Note: the PDK is modified. The flow below ran on ASAP7 with modified .lib files, in which the cells' delays, pin capacitances and power were randomly rescaled. The results are therefore not those of the original ASAP7. The other PDK files (.lef, .gds, wire RC) are unchanged.

### config.mk
export PLATFORM = asap7
export DESIGN_NAME = pipe_ctrl
export DESIGN_NICKNAME = d
export VERILOG_FILES = /design/src/rtl/pipe_ctrl.sv
export SDC_FILE = /design/constraint.sdc
export NUM_CORES = 1
export LEC_CHECK = 0
export BUFFER_PORTS_ARGS = -buffer_cell BUFx2_ASAP7_75t_R
export CAP_MARGIN = 10
export CORE_MARGIN = 1
export CORE_UTILIZATION = 55
export CORNER = TC
export DETAILED_ROUTE_END_ITERATION = 10
export PLACE_DENSITY = 0.89
export SYNTH_ARGS = -nofsm -noshare
export SYNTH_HDL_FRONTEND = slang
export SYNTH_SLANG_ARGS = --single-unit
export TC_NLDM_LIB_FILES = /design/modified/asap7sc7p5t_AO_RVT_TT_nldm_211120.lib /design/modified/asap7sc7p5t_INVBUF_RVT_TT_nldm_220122.lib /design/modified/asap7sc7p5t_OA_RVT_TT_nldm_211120.lib /design/modified/asap7sc7p5t_SIMPLE_RVT_TT_nldm_211120.lib /design/modified/asap7sc7p5t_SEQ_RVT_TT_nldm_220123.lib
### constraint.sdc
# times in ps, capacitances in fF
create_clock -name clk -period 365 [get_ports clk]
set_input_delay 36.5 -clock clk [delete_from_list [all_inputs] [get_ports clk]]
set_output_delay 36.5 -clock clk [all_outputs]
set_load 1 [all_outputs]
### src/rtl/pipe_ctrl.sv
// Y86-64 pipeline control: hazard-driven stall/bubble generation, run/drain/halt
// status tracking and saturating performance counters.
module pipe_ctrl #(
    parameter int unsigned CNT_W = 32,
    parameter logic [3:0]  RNONE = 4'hF
) (
    input  logic             clk,
    input  logic             rst_n,
    input  logic [3:0]       D_icode,
    input  logic [3:0]       d_srcA,
    input  logic [3:0]       d_srcB,
    input  logic [3:0]       E_icode,
    input  logic [3:0]       E_dstM,
    input  logic             e_Cnd,
    input  logic [3:0]       M_icode,
    input  logic [2:0]       m_stat,
    input  logic [2:0]       W_stat,
    input  logic             clr_cnt,
    output logic             F_stall,
    output logic             D_stall,
    output logic             D_bubble,
    output logic             E_bubble,
    output logic             M_bubble,
    output logic             W_stall,
    output logic             cpu_halted,
    output logic [2:0]       halt_stat,
    output logic [CNT_W-1:0] cyc_cnt,
    output logic [CNT_W-1:0] stall_cnt,
    output logic [CNT_W-1:0] bubble_cnt,
    output logic [CNT_W-1:0] mispred_cnt
);

    localparam logic [2:0] STAT_AOK = 3'd1;
    localparam logic [2:0] STAT_HLT = 3'd2;
    localparam logic [2:0] STAT_ADR = 3'd3;
    localparam logic [2:0] STAT_INS = 3'd4;

    localparam logic [3:0] I_MRMOV = 4'h5;
    localparam logic [3:0] I_JXX   = 4'h7;
    localparam logic [3:0] I_RET   = 4'h9;
    localparam logic [3:0] I_POP   = 4'hB;

    typedef enum logic [1:0] {ST_RUN, ST_DRAIN, ST_HALT} state_t;

    state_t           r_state;
    logic [2:0]       r_halt_stat;
    logic [CNT_W-1:0] r_cyc_cnt;
    logic [CNT_W-1:0] r_stall_cnt;
    logic [CNT_W-1:0] r_bubble_cnt;
    logic [CNT_W-1:0] r_mispred_cnt;

    logic w_lu;
    logic w_ret;
    logic w_misp;
    logic w_exc_m;
    logic w_exc_w;

    function automatic logic is_exc(input logic [2:0] s);
        return (s == STAT_HLT) || (s == STAT_ADR) || (s == STAT_INS);
    endfunction

    // Counters stick at all-ones instead of wrapping.
    function automatic logic [CNT_W-1:0] sat_inc(input logic [CNT_W-1:0] v, input logic en);
        if (en && (v != '1))
            return v + CNT_W'(1);
        return v;
    endfunction

    always_comb begin
        w_lu    = ((E_icode == I_MRMOV) || (E_icode == I_POP)) && (E_dstM != RNONE) &&
                  ((E_dstM == d_srcA) || (E_dstM == d_srcB));
        w_ret   = (D_icode == I_RET) || (E_icode == I_RET) || (M_icode == I_RET);
        w_misp  = (E_icode == I_JXX) && !e_Cnd;
        w_exc_m = is_exc(m_stat);
        w_exc_w = is_exc(W_stat);
    end

    // Reset flushes the pipe regardless of FSM state; HALT freezes fetch and retire.
    always_comb begin
        F_stall  = 1'b0;
        D_stall  = 1'b0;
        D_bubble = 1'b1;
        E_bubble = 1'b1;
        M_bubble = 1'b1;
        W_stall  = 1'b0;
        if (rst_n) begin
            if (r_state == ST_HALT) begin
                F_stall  = 1'b1;
                D_stall  = 1'b1;
                D_bubble = 1'b0;
                E_bubble = 1'b0;
                M_bubble = 1'b1;
                W_stall  = 1'b1;
            end else begin
                F_stall  = w_lu | w_ret;
                D_stall  = w_lu;
                D_bubble = w_misp | (w_ret & ~w_lu);
                E_bubble = w_misp | w_lu;
                M_bubble = w_exc_m | w_exc_w | (r_state == ST_DRAIN);
                W_stall  = w_exc_w;
            end
        end
    end

    always_ff @(posedge clk) begin
        if (!rst_n) begin
            r_state       <= ST_RUN;
            r_halt_stat   <= STAT_AOK;
            r_cyc_cnt     <= '0;
            r_stall_cnt   <= '0;
            r_bubble_cnt  <= '0;
            r_mispred_cnt <= '0;
        end else begin
            unique case (r_state)
                ST_RUN: begin
                    if (w_exc_w) begin
                        r_state     <= ST_HALT;
                        r_halt_stat <= W_stat;
                    end else if (w_exc_m) begin
                        r_state <= ST_DRAIN;
                    end
                end
                ST_DRAIN: begin
                    if (w_exc_w) begin
                        r_state     <= ST_HALT;
                        r_halt_stat <= W_stat;
                    end
                end
                ST_HALT: r_state <= ST_HALT;
                default: r_state <= ST_RUN;
            endcase

            if (clr_cnt) begin
                r_cyc_cnt     <= '0;
                r_stall_cnt   <= '0;
                r_bubble_cnt  <= '0;
                r_mispred_cnt <= '0;
            end else if (r_state != ST_HALT) begin
                r_cyc_cnt     <= sat_inc(r_cyc_cnt, 1'b1);
                r_stall_cnt   <= sat_inc(r_stall_cnt, F_stall);
                r_bubble_cnt  <= sat_inc(r_bubble_cnt, D_bubble | E_bubble);
                r_mispred_cnt <= sat_inc(r_mispred_cnt, w_misp);
            end
        end
    end

    assign cpu_halted  = (r_state == ST_HALT);
    assign halt_stat   = r_halt_stat;
    assign cyc_cnt     = r_cyc_cnt;
    assign stall_cnt   = r_stall_cnt;
    assign bubble_cnt  = r_bubble_cnt;
    assign mispred_cnt = r_mispred_cnt;

endmodule

### asap7_excerpts/config.mk
# From asap7/config.mk (excerpt)
# The design's config.mk overrides what is set with ?=.
export DONT_USE_CELLS          = *x1p*_ASAP7* *xp*_ASAP7*
export DONT_USE_CELLS          += SDF* ICG*
export IO_PLACER_H             ?= M4
export IO_PLACER_V             ?= M5
export MIN_ROUTING_LAYER       ?= M2
export MIN_CLK_ROUTING_LAYER   ?= M4
export MAX_ROUTING_LAYER       ?= M7
### asap7_excerpts/tech.lef
# From asap7/lef/asap7_tech_1x_201209.lef (excerpt)
LAYER M2
  TYPE ROUTING ;
  DIRECTION HORIZONTAL ;
  WIDTH 0.018 ;
  PITCH 0.045 0.036 ;
END M2
LAYER M3
  TYPE ROUTING ;
  DIRECTION VERTICAL ;
  PITCH 0.036 ;
  WIDTH 0.018 ;
END M3
LAYER M4
  TYPE ROUTING ;
  DIRECTION HORIZONTAL ;
  PITCH 0.048 ;
  WIDTH 0.024 ;
END M4
LAYER M5
  TYPE ROUTING ;
  DIRECTION VERTICAL ;
  PITCH 0.048 ;
  WIDTH 0.024 ;
END M5
LAYER M6
  TYPE ROUTING ;
  DIRECTION HORIZONTAL ;
  PITCH 0.064 ;
  WIDTH 0.032 ;
END M6
LAYER M7
  TYPE ROUTING ;
  DIRECTION VERTICAL ;
  PITCH 0.064 ;
  WIDTH 0.032 ;
  TYPE ROUTING ;
  DIRECTION VERTICAL ;
END M7
# From asap7/lef/asap7sc7p5t_28_R_1x_220121a.lef (excerpt)
SITE asap7sc7p5t
  CLASS CORE ;
  SIZE 0.054 BY 0.270 ;
END asap7sc7p5t
### asap7_excerpts/setRC.tcl
# From asap7/setRC.tcl (excerpt)
# kohm/um and fF/um, for estimates until the routed wires are extracted.
set_layer_rc -layer M2 -resistance 4.62311E-02 -capacitance 1.84542E-01
set_layer_rc -layer M3 -resistance 3.63251E-02 -capacitance 1.53955E-01
set_layer_rc -layer M4 -resistance 2.03083E-02 -capacitance 1.89434E-01
set_layer_rc -layer M5 -resistance 1.93005E-02 -capacitance 1.71593E-01
set_layer_rc -layer M6 -resistance 1.18619E-02 -capacitance 1.76146E-01
set_layer_rc -layer M7 -resistance 1.25311E-02 -capacitance 1.47030E-01
set_wire_rc -signal -resistance 3.23151E-02 -capacitance 1.73323E-01
set_wire_rc -clock -resistance 5.13971E-02 -capacitance 1.44549E-01
### asap7_excerpts/modified/cells.lib
/* Modified .lib (not the original ASAP7 values) */
/* Excerpt of the modified library that the flow read. Cells: for some kinds of gate, the type with
   the most instances after synthesis of the first run. It also covers part of the worst setup path
   after layout of the first run. Some of that path's arcs have their delay table, with only the
   index points near the path's slews and loads. The other tables are samples, cut to their first
   index points. All files have the units and conditions of the first. Everything else is left out.
   */
/* /design/modified/asap7sc7p5t_AO_RVT_TT_nldm_211120.lib (modified) */
library (asap7sc7p5t_AO_RVT_TT_nldm_211120) {
  delay_model : table_lookup;
  capacitive_load_unit (1,ff);
  leakage_power_unit : "1pW";
  time_unit : "1ps";
  voltage_unit : "1V";
  input_threshold_pct_fall : 50;
  input_threshold_pct_rise : 50;
  nom_voltage : 0.7;
  output_threshold_pct_fall : 50;
  output_threshold_pct_rise : 50;
  slew_lower_threshold_pct_fall : 10;
  slew_lower_threshold_pct_rise : 10;
  slew_upper_threshold_pct_fall : 90;
  slew_upper_threshold_pct_rise : 90;
  lu_table_template (delay_template_7x7_x1) {
    variable_1 : input_net_transition;
    variable_2 : total_output_net_capacitance;
  }
  cell (AO21x1_ASAP7_75t_R) {
    area : 0.08748;
    leakage_power () {
      value : 191.706;
    }
    pin (Y) {
      direction : output;
      function : "(A1 * A2) + (B)";
      max_capacitance : 46.08;
      timing () {
        related_pin : "A1";
        timing_sense : positive_unate;
        timing_type : combinational;
        cell_rise (delay_template_7x7_x1) {
          index_1 ("5, 10, 20");
          index_2 ("0.72, 1.44");
          values ( \
            "8.58254, 10.2671", \
            "9.15282, 10.8365", \
            "10.2004, 11.8859" \
          );
        }
      }
    }
    pin (A1) {
      direction : input;
      capacitance : 0.561585;
    }
    pin (A2) {
      direction : input;
      capacitance : 0.57572;
    }
    pin (B) {
      direction : input;
      capacitance : 0.576444;
    }
  }
}
/* /design/modified/asap7sc7p5t_INVBUF_RVT_TT_nldm_220122.lib (modified) */
library (asap7sc7p5t_INVBUF_RVT_TT_nldm_211120) {
  lu_table_template (delay_template_7x7_x1) {
    variable_1 : input_net_transition;
    variable_2 : total_output_net_capacitance;
  }
  power_lut_template (power_template_7x7_x1) {
    variable_1 : input_transition_time;
    variable_2 : total_output_net_capacitance;
  }
  cell (BUFx2_ASAP7_75t_R) {
    area : 0.0729;
    leakage_power () {
      value : 222.374;
    }
    pin (Y) {
      direction : output;
      function : "A";
      max_capacitance : 92.16;
      timing () {
        related_pin : "A";
        timing_sense : positive_unate;
        timing_type : combinational;
        cell_fall (delay_template_7x7_x1) {
          index_1 ("5, 10, 20");
          index_2 ("1.44, 2.88");
          values ( \
            "14.5905, 16.999", \
            "15.9219, 18.3475", \
            "18.8291, 21.1871" \
          );
        }
      }
    }
    pin (A) {
      direction : input;
      capacitance : 0.667849;
    }
  }
  cell (INVx1_ASAP7_75t_R) {
    area : 0.04374;
    leakage_power () {
      value : 53.2052;
    }
    pin (Y) {
      direction : output;
      function : "!A";
      max_capacitance : 46.08;
      timing () {
        related_pin : "A";
        timing_sense : negative_unate;
        timing_type : combinational;
        cell_fall (delay_template_7x7_x1) {
          index_1 ("20, 40, 80, 160");
          index_2 ("1.44, 2.88, 5.76, 11.52, 23.04, 46.08");
          values ( \
            "8.6933, 11.9611, 18.0031, 30.1593, 54.2975, 102.768", \
            "11.5847, 15.9791, 22.7819, 34.8758, 58.9742, 107.368", \
            "15.4166, 21.5778, 30.6426, 44.2235, 68.3527, 116.684", \
            "20.3053, 28.8376, 41.4234, 59.884, 87.4192, 135.789" \
          );
        }
      }
      internal_power () {
        related_pin : "A";
        rise_power (power_template_7x7_x1) {
          index_1 ("5, 10");
          index_2 ("0.72, 1.44");
          values ( \
            "0.108203, 0.111034", \
            "0.103451, 0.106122" \
          );
        }
      }
    }
    pin (A) {
      direction : input;
      capacitance : 0.719116;
    }
  }
}
/* /design/modified/asap7sc7p5t_OA_RVT_TT_nldm_211120.lib (modified) */
library (asap7sc7p5t_OA_RVT_TT_nldm_211120) {
  lu_table_template (delay_template_7x7_x1) {
    variable_1 : input_net_transition;
    variable_2 : total_output_net_capacitance;
  }
  cell (OAI21x1_ASAP7_75t_R) {
    area : 0.11664;
    leakage_power () {
      value : 165.3;
    }
    pin (Y) {
      direction : output;
      function : "(!A1 * !A2) + (!B)";
      max_capacitance : 46.08;
      timing () {
        related_pin : "A1";
        timing_sense : negative_unate;
        timing_type : combinational;
        cell_rise (delay_template_7x7_x1) {
          index_1 ("5, 10, 20");
          index_2 ("0.72, 1.44, 2.88");
          values ( \
            "5.57906, 7.11796, 10.1721", \
            "6.39824, 7.95258, 11.026", \
            "8.09741, 9.73242, 12.8165" \
          );
        }
      }
    }
    pin (A1) {
      direction : input;
      capacitance : 0.923292;
    }
    pin (A2) {
      direction : input;
      capacitance : 0.790573;
    }
    pin (B) {
      direction : input;
      capacitance : 1.03807;
    }
  }
}
/* /design/modified/asap7sc7p5t_SIMPLE_RVT_TT_nldm_211120.lib (modified) */
library (asap7sc7p5t_SIMPLE_RVT_TT_nldm_211120) {
  lu_table_template (delay_template_7x7_x1) {
    variable_1 : input_net_transition;
    variable_2 : total_output_net_capacitance;
  }
  power_lut_template (power_template_7x7_x1) {
    variable_1 : input_transition_time;
    variable_2 : total_output_net_capacitance;
  }
  cell (AND3x1_ASAP7_75t_R) {
    area : 0.08748;
    leakage_power () {
      value : 158.193;
    }
    pin (Y) {
      direction : output;
      function : "(A * B * C)";
      max_capacitance : 46.08;
      timing () {
        related_pin : "A";
        timing_sense : positive_unate;
        timing_type : combinational;
        cell_rise (delay_template_7x7_x1) {
          index_1 ("5, 10, 20");
          index_2 ("0.72, 1.44, 2.88");
          values ( \
            "19.4938, 22.8602, 28.6172", \
            "20.6471, 24.0555, 29.7465", \
            "23.1979, 26.5084, 32.2554" \
          );
        }
      }
    }
    pin (A) {
      direction : input;
      capacitance : 0.560267;
    }
    pin (B) {
      direction : input;
      capacitance : 0.525364;
    }
    pin (C) {
      direction : input;
      capacitance : 0.524675;
    }
  }
  cell (NAND2x1_ASAP7_75t_R) {
    area : 0.08748;
    leakage_power () {
      value : 87.5861;
    }
    pin (Y) {
      direction : output;
      function : "(!A) + (!B)";
      max_capacitance : 46.08;
      timing () {
        related_pin : "A";
        timing_sense : negative_unate;
        timing_type : combinational;
        cell_rise (delay_template_7x7_x1) {
          index_1 ("20, 40");
          index_2 ("2.88, 5.76");
          values ( \
            "21.8834, 32.0913", \
            "28.6092, 38.9122" \
          );
        }
      }
    }
    pin (A) {
      direction : input;
      capacitance : 0.881263;
    }
    pin (B) {
      direction : input;
      capacitance : 0.881395;
    }
  }
  cell (NOR2x1_ASAP7_75t_R) {
    area : 0.08748;
    leakage_power () {
      value : 126.377;
    }
    pin (Y) {
      direction : output;
      function : "(!A * !B)";
      max_capacitance : 46.08;
      timing () {
        related_pin : "A";
        timing_sense : negative_unate;
        timing_type : combinational;
        cell_rise (delay_template_7x7_x1) {
          index_1 ("5, 10");
          index_2 ("0.72, 1.44");
          values ( \
            "5.69764, 7.42002", \
            "6.6207, 8.35668" \
          );
        }
      }
    }
    pin (A) {
      direction : input;
      capacitance : 1.0314;
    }
    pin (B) {
      direction : input;
      capacitance : 1.0477;
    }
  }
  cell (OR3x1_ASAP7_75t_R) {
    area : 0.08748;
    leakage_power () {
      value : 192.634;
    }
    pin (Y) {
      direction : output;
      function : "(A) + (B) + (C)";
      max_capacitance : 46.08;
      internal_power () {
        related_pin : "C";
        rise_power (power_template_7x7_x1) {
          index_1 ("5, 10, 20");
          index_2 ("0.72, 1.44, 2.88");
          values ( \
            "0.138136, 0.143915, 0.148902", \
            "0.133043, 0.138715, 0.144606", \
            "0.127741, 0.132177, 0.137024" \
          );
        }
      }
    }
    pin (A) {
      direction : input;
      capacitance : 0.721641;
    }
    pin (B) {
      direction : input;
      capacitance : 0.674736;
    }
    pin (C) {
      direction : input;
      capacitance : 0.675085;
    }
  }
  cell (OR5x1_ASAP7_75t_R) {
    area : 0.11664;
    pin (Y) {
      direction : output;
      function : "(A) + (B) + (C) + (D) + (E)";
      max_capacitance : 46.08;
      timing () {
        related_pin : "B";
        timing_sense : positive_unate;
        timing_type : combinational;
        cell_fall (delay_template_7x7_x1) {
          index_1 ("20, 40, 80, 160");
          index_2 ("0.72, 1.44");
          values ( \
            "32.1658, 35.5311", \
            "35.4137, 38.7321", \
            "41.133, 44.5956", \
            "49.6543, 53.2457" \
          );
        }
      }
    }
    pin (A) {
      direction : input;
      capacitance : 0.630326;
    }
    pin (B) {
      direction : input;
      capacitance : 0.572994;
    }
    pin (C) {
      direction : input;
      capacitance : 0.570967;
    }
    pin (D) {
      direction : input;
      capacitance : 0.571736;
    }
    pin (E) {
      direction : input;
      capacitance : 0.617252;
    }
  }
  cell (XNOR2x2_ASAP7_75t_R) {
    area : 0.16038;
    leakage_power () {
      value : 378.459;
    }
    pin (Y) {
      direction : output;
      function : "(A * B) + (!A * !B)";
      max_capacitance : 92.16;
      timing () {
        related_pin : "A";
        timing_sense : positive_unate;
        timing_type : combinational;
        when : "B";
        cell_rise (delay_template_7x7_x1) {
          index_1 ("5, 10");
          index_2 ("1.44, 2.88");
          values ( \
            "18.0987, 21.1532", \
            "19.053, 22.107" \
          );
        }
      }
    }
    pin (A) {
      direction : input;
      capacitance : 0.924022;
    }
    pin (B) {
      direction : input;
      capacitance : 0.893331;
    }
  }
}
/* /design/modified/asap7sc7p5t_SEQ_RVT_TT_nldm_220123.lib (modified) */
library (asap7sc7p5t_SEQ_RVT_TT_nldm_220123) {
  lu_table_template (delay_template_7x7) {
    variable_1 : input_net_transition;
    variable_2 : total_output_net_capacitance;
  }
  power_lut_template (passive_power_template_7x1) {
    variable_1 : input_transition_time;
  }
  cell (DFFHQNx1_ASAP7_75t_R) {
    area : 0.2916;
    leakage_power () {
      value : 397.445;
    }
    pin (QN) {
      direction : output;
      function : "IQN";
      max_capacitance : 46.08;
      timing () {
        related_pin : "CLK";
        timing_sense : non_unate;
        timing_type : rising_edge;
        cell_rise (delay_template_7x7) {
          index_1 ("5, 10, 20");
          index_2 ("5.76, 11.52");
          values ( \
            "44.5315, 58.9487", \
            "45.5875, 60.0047", \
            "47.576, 61.9931" \
          );
        }
      }
    }
    pin (CLK) {
      direction : input;
      capacitance : 0.398778;
      internal_power () {
        when : "(!D * !QN)";
        fall_power (passive_power_template_7x1) {
          index_1 ("5, 10");
          values ( \
            "0.654174, 0.650262" \
          );
        }
      }
    }
    pin (D) {
      direction : input;
      capacitance : 0.46941;
    }
    ff (IQN,IQNN) {
      clocked_on : "CLK";
      next_state : "!D";
    }
  }
}
(results with the modified .lib)
* The excerpt's cells in the synthesized netlist of the first run
Cells by type:
- INVx1 | number 157, area 6.867 um^2
- DFFHQNx1 | number 133, area 38.783 um^2
- OR3x1 | number 68, area 5.949 um^2
- AND3x1 | number 60, area 5.249 um^2
- BUFx2 | number 52, area 3.791 um^2
- AO21x1 | number 38, area 3.324 um^2
- OAI21x1 | number 36, area 4.199 um^2
- OR5x1 | number 27, area 3.149 um^2
- NAND2x1 | number 24, area 2.100 um^2
- NOR2x1 | number 23, area 2.012 um^2
- XNOR2x2 | number 10, area 1.604 um^2
- types not in the excerpt (28) | number 262, area 30.589 um^2
- all cells | number 890, area 107.615 um^2

* Slew, load and delay along the final worst setup path of the first run
Extracted parasitics: loads include the wires, and delays are computed at the effective capacitance, not at the whole load.
Launch: path type reg2out, launch clock arrival 67.5 ps
Arcs:
- DFFHQNx1 | arc CLK -> QN, transitions rise -> rise, wire delay to the input 0.0 ps, input transition 10.6 ps, fanout 8, load capacitance 6.04 fF, cell delay 46.2 ps, arrival at the output 113.8 ps
- INVx1 | arc A -> Y, transitions rise -> fall, wire delay to the input 0.2 ps, input transition 39.5 ps, fanout 4, load capacitance 3.38 fF, cell delay 16.9 ps, arrival at the output 130.8 ps
- NAND2x1 | arc A -> Y, transitions fall -> rise, wire delay to the input 0.3 ps, input transition 20.7 ps, fanout 5, load capacitance 4.19 fF, cell delay 26.6 ps, arrival at the output 157.7 ps
- INVx1 | arc A -> Y, transitions rise -> fall, wire delay to the input 0.2 ps, input transition 40.1 ps, fanout 15, load capacitance 12.17 fF, cell delay 34.8 ps, arrival at the output 192.8 ps
- OR5x1 | arc B -> Y, transitions fall -> fall, wire delay to the input 0.4 ps, input transition 60.5 ps, fanout 1, load capacitance 0.68 fF, cell delay 38.2 ps, arrival at the output 231.3 ps
- BUFx2 | arc A -> Y, transitions fall -> fall, wire delay to the input 0.0 ps, input transition 12.0 ps, fanout 1, load capacitance 1.54 fF, cell delay 16.6 ps, arrival at the output 247.9 ps
At the end point: data arrival time 248.2 ps, data required time 328.5 ps, setup slack 80.3 ps

(results with the modified .lib)
==> flow_summary.ini, run 1 <==
[clock_tree]
clock_latency_at_the_later_pin_of_the_worst_skew_pair_ps = 70
cts.root.buffer_cell = BUFx4
cts_htree_levels = 4
clock_slew_at_reported_path_ffs_ps = 11
cts.sinks = 133
cts_tree = built
clock_path_buffers = 2
numCtsBuffers = 17
post_cts_resize_count = 0

[pwr]
power.share.clock_pct = 40.2
netSwitchingPower_uw = 225
total_power_uw = 953
cellPowerDensity_mw_per_mm2 = 7650
power.switching_fraction_pct = 23.6
p_int_uw = 727
cellLeakagePower_nw = 185
power.combinational.fraction_pct = 7.0
power_frac_seq_pct = 52.8
ir_worst_vdd_uv = 2620

[synth]
post_synth_num_cell_types = 39
synth.avg_cell_area_um2 = 0.121
synth_area_leader_cell = DFFHQNx1
yosys.area.top_type_share_pct = 36.0
asyncSetResetFlopFracSynth_pct = 0
yosysSeqAreaShare_pct = 36.0
synth_most_common_cell = INVx1
netlist_top_cells_count = INVx1 (157), DFFHQNx1 (133), OR3x1 (68), AND3x1 (60), OR4x1 (54)
ys.flop_type = DFFHQNx1
post_synth_instance_area_um2 = 108
netlist_instances = 890
yosys_warnings = 1
synthesis.nets = 924
ys_top_cells_by_area = DFFHQNx1 (36%), INVx1 (6.4%), OR3x1 (5.5%), OR4x1 (5.1%), AND3x1 (4.9%)
ys_seq_elements = 133

[global_routing]
grt.overflow.total = 0
largest_net_degree_at_the_start_of_global_routing = 52
vias_in_the_first_global_route = 7820
grt_first_pass_wirelength_mm = 3.70
grt_use_total_pct = 10.7

[route]
detail_route.drc_violations = 0
wirelength_mm = 2.27
detailroute.wirelength.m4_um = 224
drt.antenna.violating_nets = 0
dr.first_iter.drc_count = 246
wirelength_m2_um = 859
drt-wirelength-per-cell_um = 1.98
detailroute.wirelength.m3_mm = 1.11
detailedRoute.firstPassIterationCount = 4
via_count = 8454
vias_per_cell = 7.37

[floorplan]
start_util_pct = 56.1
core_area_um2 = 192
num_rows = 51
die-height_um = 16.0
floorplan.io_pins = 172
floorplan.die_area_um2 = 256
die-width_um = 16.0

[place]
detailed_place_hpwl_mm = 1.71
place_congestion = 0.560
io_buffer_count = 171

[hold_path]
hold_path.startpoint = clr_cnt
min_to = bubble_cnt[21]$_SDFFE_PP0P_
hold_path_depth = 4
holdCritPathClass = primary input to register

[sta]
timing.setup.tns_ps = 0
final.period_utilization_pct = 78.0
finalClockSkew_ps = 5.12
total_count_of_max_transition_violations_in_the_final_report = 0
setup_repair_after_global_routing_missed_its_margin = false
slew_headroom_pct = 62.6
hold_ws_ps = 5.32
setup_violations = 0
timing.final.hold_violations = 0
min_period_ps = 285
max_freq_mhz = 3510
tightest_slew_ps = 120

[run]
maxCapViolations = 0

[worst_setup_path]
worst-path-max-fanout = 15
cp_data_arrival_time_ps = 248
reg2reg_slack_ps = 93
worst_ep_required_time_ps = 329
crit-reg2reg-capture = stall_cnt[15]$_SDFFE_PP0P_
worstReg2RegStart = stall_cnt[3]$_SDFFE_PP0P_
worstSetupPathType = register to output pin
worstRegToRegCells = 7
setup.worst_path.start_class = register
endpoint_kind = output pin

[final_layout]
drive_above_1_share_pct = 34.2
combined_area_of_the_multi_input_logic_cells_um2 = 57.4
post-route-util_pct = 64.9
syn_to_final_growth_pct = 15.7
antenna_cells_inserted = 0
sequential_cell_area_um2 = 38.8
finalNetCount = 1066
fill_cells = 965

[run_status]
outcome = completed
==> registers in the layout, summed over array words and instances (netlist names) <==
signal and cells:
r_state 2, mispred_cnt 32, halt_stat 3, cyc_cnt 32, stall_cnt 32, bubble_cnt 32
==> how the worst max path moves through the flow <==
stage / depth (start not counted) / to / startpoint / slack (ps)
6_report: 5 / M_bubble / r_state[1]$_SDFFE_PN0P_ / 80
5_1_grt: 5 / M_bubble / r_state[1]$_SDFFE_PN0P_ / 67
4_1_cts: 5 / M_bubble / r_state[1]$_SDFFE_PN0P_ / 78
3_5_place_dp: 7 / stall_cnt[15]$_SDFFE_PP0P_ / stall_cnt[3]$_SDFFE_PP0P_ / 101
3_3_place_gp: 7 / stall_cnt[14]$_SDFFE_PP0P_ / stall_cnt[3]$_SDFFE_PP0P_ / 105
2_1_floorplan: 7 / mispred_cnt[18]$_SDFFE_PP0P_ / mispred_cnt[1]$_SDFFE_PP0P_ / 135
==> worst max-delay path, cell delays in order, from the launching register on <==
cell	delay, ps
DFFHQNx1	46
INVx1	17
NAND2x1	27
INVx1	35
OR5x1	38
BUFx2	17
==> through the flow <==
stage                     setup WS, ps  std cells  instance area (µm²)
after floorplan                    135        890                  108
after global placement             105       1108                  119
after detailed placement           101       1108                  119
after CTS                         78.3       1147                  125
after global routing              66.6       1147                  125
final                             80.3       1147                  125
==> repair_timing <==
action	4_1_cts	5_1_grt
endpoints found under the setup margin	0	0
hold buffers	7	0
setup buffers	0	0
hold endpoints to repair	4	0
==> cells by family after synthesis <==
kind of cell	share of synthesized area [%]
AOI/OAI and AO/OA	20.6
xor gates and xnor gates	3.01
buffers and inverters	10.7
DFF	36.0
and+or+nand+nor	29.7
==> power by group through the flow <==
stage | logic (mW) | registers [mW] | clock network (mW)
floorplan | 0.0522 | 0.515 | 0
global placement | 0.0647 | 0.515 | 0
detailed placement | 0.0652 | 0.515 | 0
CTS | 0.0666 | 0.503 | 0.385
global route | 0.0702 | 0.502 | 0.400
finish | 0.0668 | 0.503 | 0.383
==> per-layer routing <==
metal	GRT usage, %	vias to the layer above	part of all wire, %
M1	-	3367	-
M2	24.6	4431	38
M3	21.5	543	49
M4	2.96	113	9.9
M5	3.15	0	3.4
M6	0	0	0
M7	0	-	0
==> placed cells by master (no fill, tap or decap), types with 24 or more instances in the layout <==
master    count
BUFx2       179
INVx1       157
DFFHQNx1    133
OR3x1        68
AND3x1       60
OR4x1        54
AO21x1       38
OAI21x1      36
OA21x2       32
OA211x2      31
OR5x1        27
NAND2x1      24
==> cell type report <==
class	instances	share of cell area (%)
multi-input cells	540	46.1
flip-flops and latches	133	31.1
repair buffers	183	10.8
inverters	157	5.52
clock buffers	23	3.51
well taps	102	2.39
clock inverters	9	0.597
Power figures use the tool's default switching activity.
==> run 2, diff against run 1 <==
- clock period: 365 -> 290 ps (I/O delays scaled with it)
(results with the modified .lib)
==> run 2 against run 1 <==
Die area unchanged. Core utilization rose by 0.14 points. Non-clock buffer count increased by 6. Sequential share of layout area decreased by 0.066 points. Clock skew rose by 0.36 ps. First-iteration DRC count increased by 6.5%. Worst hold slack gained 0.68 ps. Cell count is 0.52% higher. Cell area grew 0.21%. Routed wire length up 1.1%. Flip-flop and latch count unchanged.
==> flow_summary.ini, run 2 (synthesized netlist as in run 1, its figures left out) <==
[worst_setup_path]
worstSetupPathType = register to output pin
endpoint_kind = output pin
cp_data_arrival_time_ps = 238
worst-path-max-fanout = 15
worstRegToRegCells = 6
setup.worst_path.start_class = register
worst_ep_required_time_ps = 261

[floorplan]
die-width_um = 16.0
floorplan.die_area_um2 = 256
die-height_um = 16.0
floorplan.io_pins = 172
start_util_pct = 56.1
core_area_um2 = 192
num_rows = 51

[clock_tree]
cts_tree = built
cts.root.buffer_cell = BUFx4
cts.sinks = 133
clock_latency_at_the_later_pin_of_the_worst_skew_pair_ps = 71
clock_slew_at_reported_path_ffs_ps = 11
numCtsBuffers = 17
clock_path_buffers = 2
cts_htree_levels = 4
post_cts.repair.setup_buffers = 0

[sta]
timing.setup.tns_ps = 0
setup_violations = 0
final.period_utilization_pct = 92.1
slew_headroom_pct = 61.7
setup_repair_after_global_routing_missed_its_margin = false
max_freq_mhz = 3740
finalClockSkew_ps = 5.47
total_count_of_max_transition_violations_in_the_final_report = 0
min_period_ps = 267
timing.final.hold_violations = 0
tightest_slew_ps = 123

[hold_path]
holdCritPathClass = primary input to register
hold_path_depth = 5

[route]
drt.antenna.violating_nets = 0
detail_route.drc_violations = 0
detailroute.wirelength.m4_um = 238
dr.first_iter.drc_count = 262
detailroute.wirelength.m3_mm = 1.13
via_count = 8597
wirelength_mm = 2.30
wirelength_m2_um = 842
vias_per_cell = 7.46
drt-wirelength-per-cell_um = 1.99
detailedRoute.firstPassIterationCount = 3

[pwr]
ir_worst_vdd_uv = 3440
cellLeakagePower_nw = 185
cellPowerDensity_mw_per_mm2 = 9440

[run]
maxCapViolations = 0

[final_layout]
post-route-util_pct = 65.0
syn_to_final_growth_pct = 15.9
most_common_cell_after_layout_fill_and_taps_aside = BUFx2
finalNetCount = 1072
sequential_cell_area_um2 = 38.8
drive_above_1_share_pct = 34.6
fill_cells = 954
antenna_cells_inserted = 0
final_cell_mix = BUFx2 (183), INVx1 (156), DFFHQNx1 (133)
combined_area_of_the_multi_input_logic_cells_um2 = 57.4

[place]
detailed_place_hpwl_mm = 1.71
io_buffer_count = 171
place_congestion = 0.576

[global_routing]
vias_in_the_first_global_route = 7912
grt_first_pass_wirelength_mm = 3.72
grt.overflow.total = 0
largest_net_degree_at_the_start_of_global_routing = 57
grt_use_total_pct = 10.8

[run_status]
outcome = completed
## run 2: cell types whose count changed in the layout (fill, tap and decap cells not counted)
cell,previous run,this run
BUFx10,20,16
BUFx2,179,183
BUFx3,5,4
BUFx4f,1,4
BUFx5,0,1
BUFx6f,0,2
INVx1,157,156
INVx2,0,1
INVx5,1,2
## run 2: area by class of cell
class / count / share of cell area [%]
well taps: 102 / 2.38
clock buffers: 22 / 3.17
flip-flops and latches: 133 / 31.1
repair buffers: 189 / 11.2
multi-input cells: 540 / 46.0
clock inverters: 10 / 0.678
inverters: 157 / 5.52
## run 2: path summary, 6_finish.rpt
| path | start | to | slack (ps) |
|---|---|---|---|
| max | r_state[1]$_SDFFE_PN0P_ | M_bubble | 23 |
| min | m_stat[1] | r_state[0]$_SDFFE_PN0P_ | 6 |
| max reg2reg | mispred_cnt[1]$_SDFFE_PP0P_ | mispred_cnt[3]$_SDFFE_PP0P_ | 24 |
| min reg2reg | mispred_cnt[31]$_SDFFE_PP0P_ | mispred_cnt[31]$_SDFFE_PP0P_ | 32 |
## run 2: worst max-delay path, cell delays in order (launching register included)
cell and delay [ps]:
DFFHQNx1 47, INVx1 17, NAND2x1 29, INVx2 23, OR5x1 35, BUFx2 16
## run 2: metrics by stage
step	area, µm²	setup WS, ps	std cells	power, mW	hold WS, ps
detailed placement	119	31.8	1109	0.732	32.1
global placement	119	35.9	1109	0.731	31.6
global route	125	12.7	1153	1.20	1.43
finish	125	22.9	1153	1.18	6.00
floorplan	108	59.9	890	0.714	30.6
CTS	125	9.05	1153	1.18	2.65
## run 2: power breakdown
group          total, mW  switching, mW  leakage, nW  internal [mW]
logic             0.0862         0.0532          124         0.0328
registers          0.633        0.00351         50.3          0.629
clock network      0.459          0.230         10.4          0.230
## run 2: repair_timing
| item | 4_1_cts | 5_1_grt |
|---|---|---|
| endpoints found under the setup margin | 0 | 1 |
| hold buffers | 12 | 0 |
| hold endpoints to repair | 8 | 0 |
| resized for setup | 0 | 1 |
## run 2: layer usage
| layer | up-vias | part of all wire (%) | track usage, % |
|---|---|---|---|
| M2 | 4492 | 37 | 24.5 |
| M6 | 0 | 0 | 0 |
| M3 | 612 | 49 | 21.6 |
| M1 | 3379 | - | - |
| M5 | 0 | 4.0 | 3.53 |
| M7 | - | 0 | 0 |
| M4 | 114 | 10 | 3.08 |
==> run 3, diff against run 2 <==
- clock period: 290 -> 340 ps (I/O delays scaled with it)
(results with the modified .lib)
==> run 3 against run 2 <==
Combinational power is 16% lower. Via count is 0.36% lower. Clock skew is 0.60 ps lower. Largest cell class unchanged. Sequential share of layout area hardly changed. Sequential power is 15% lower.
==> flow_summary.ini, run 3 (synthesized netlist as in run 1, its figures left out) <==
[final_layout]
most_common_cell_after_layout_fill_and_taps_aside = BUFx2
syn_to_final_growth_pct = 15.9
drive_above_1_share_pct = 34.2
summed_area_of_non_filler_cells_in_the_final_layout_um2 = 125
final_cell_mix = BUFx2 (181), INVx1 (157), DFFHQNx1 (133)
post-route-util_pct = 65.0
antenna_cells_inserted = 0
finalNetCount = 1068

[clock_tree]
cts.sinks = 133
clock_slew_at_reported_path_ffs_ps = 11
clock_path_buffers = 2
cts_htree_levels = 4
post_cts_resize_count = 0
cts_tree = built
cts.root.buffer_cell = BUFx4
numCtsBuffers = 17
post_cts.repair.setup_buffers = 0
clock_latency_at_the_later_pin_of_the_worst_skew_pair_ps = 70

[sta]
final.period_utilization_pct = 83.2
finalClockSkew_ps = 4.88
finalWorstSetupSlack_ps = 57.0
setup_repair_after_global_routing_missed_its_margin = false
max_freq_mhz = 3530
timing.setup.tns_ps = 0
slew_headroom_pct = 61.5
setup_violations = 0
timing.final.hold_violations = 0
total_count_of_max_transition_violations_in_the_final_report = 0
tightest_slew_ps = 123
min_period_ps = 283

[worst_setup_path]
critical_path.max_stage_delay_ps = 47
worstReg2RegStart = stall_cnt[2]$_SDFFE_PP0P_
crit_chain = INVx1 -> NAND2x1 -> INVx1 -> OR5x1 -> BUFx2
worst-path-max-fanout = 15
cp_slowest_cell = DFFHQNx1
setup.worst_path.start_class = register
worstPathBufferInverterCount = 3
worst_ep_required_time_ps = 306
critical_path_startpoint = r_state[1]$_SDFFE_PN0P_
worstSetupPathType = register to output pin
path_delay_family = buffers and inverters
cell_repeated_most_along_the_worst_path = INVx1
endpoint_kind = output pin
cp_data_arrival_time_ps = 249

[global_routing]
grt_first_pass_wirelength_mm = 3.70
vias_in_the_first_global_route = 7907
grt_use_total_pct = 10.7
largest_net_degree_at_the_start_of_global_routing = 91
grt.overflow.total = 0

[run_status]
outcome = completed

[route]
detail_route.drc_violations = 0
vias_per_cell = 7.46
dr.first_iter.drc_count = 123
detailedRoute.firstPassIterationCount = 4
drt-wirelength-per-cell_um = 2.00
via_count = 8566
wirelength_mm = 2.29
drt.antenna.violating_nets = 0

[floorplan]
floorplan.die_area_um2 = 256
core_area_um2 = 192
num_rows = 51
die-height_um = 16.0
die-width_um = 16.0
floorplan.io_pins = 172
start_util_pct = 56.1

[hold_path]
hold_path.startpoint = rst_n
holdCritPathClass = primary input to register

[run]
maxCapViolations = 0

[pwr]
ir_worst_vdd_uv = 2650
cellLeakagePower_nw = 185
cellPowerDensity_mw_per_mm2 = 8170
total_power_mw = 1.02

[place]
placement.cell_area_um2 = 119
detailed_place_hpwl_mm = 1.70
io_buffer_count = 171
detailedPlace.worstSlack_ps = 77.1
place_congestion = 0.560
run 3: cell count changes in the layout (fill, tap and decap cells not counted), moves of 2 or more:
cell    before  now
BUFx10      16   19
BUFx2      183  181
BUFx4f       4    6
INVx3        4    2
INVx5        2    0
run 3: final cells by class:
type                            count  area, µm²
Fill cell                         969       67.2
Multi-Input combinational cell    540       57.4
Sequential cell                   133       38.8
Timing Repair Buffer              185       13.6
Inverter                          157       6.87
Clock buffer                       26       4.68
Tap cell                          102       2.97
Clock inverter                      5      0.408
run 3: through the flow:
step           cells  hold slack, ps
2_1_floorplan    890            30.6
3_3_place_gp    1107            31.9
3_5_place_dp    1107            32.2
4_1_cts         1148            1.26
5_1_grt         1148           0.350
6_report        1148            4.27
run 3: worst paths after layout:
check,endpoint,slack (ps),cells past startpoint
worst max-delay path,M_bubble,57,5
worst min-delay path,halt_stat[2]$_SDFFE_PN0P_,4,3
worst max register to register,stall_cnt[17]$_SDFFE_PP0P_,68,7
worst min register to register,bubble_cnt[14]$_SDFFE_PP0P_,32,1
run 3: routing by layer:
metal	global-route usage [%]	wire, µm
M2	24.1	853
M3	21.6	1120
M4	3.30	236
M5	3.30	79
M6	0	0
M7	0	0
run 3: repair_timing:
action / 4_1_cts / 5_1_grt
setup endpoints to repair: 0 / 0
hold buffers: 10 / 0
endpoints found under the hold margin: 5 / 0
run 3: power breakdown:
| part | internal [mW] | switching [mW] |
|---|---|---|
| clock | 0.222 | 0.185 |
| combinational | 0.0270 | 0.0449 |
| sequential | 0.537 | 0.00298 |
| total | 0.786 | 0.233 |
run 3: worst min-delay path, stage by stage:
cell	delay, ps
BUFx2	21
OA21x2	12
BUFx2	13
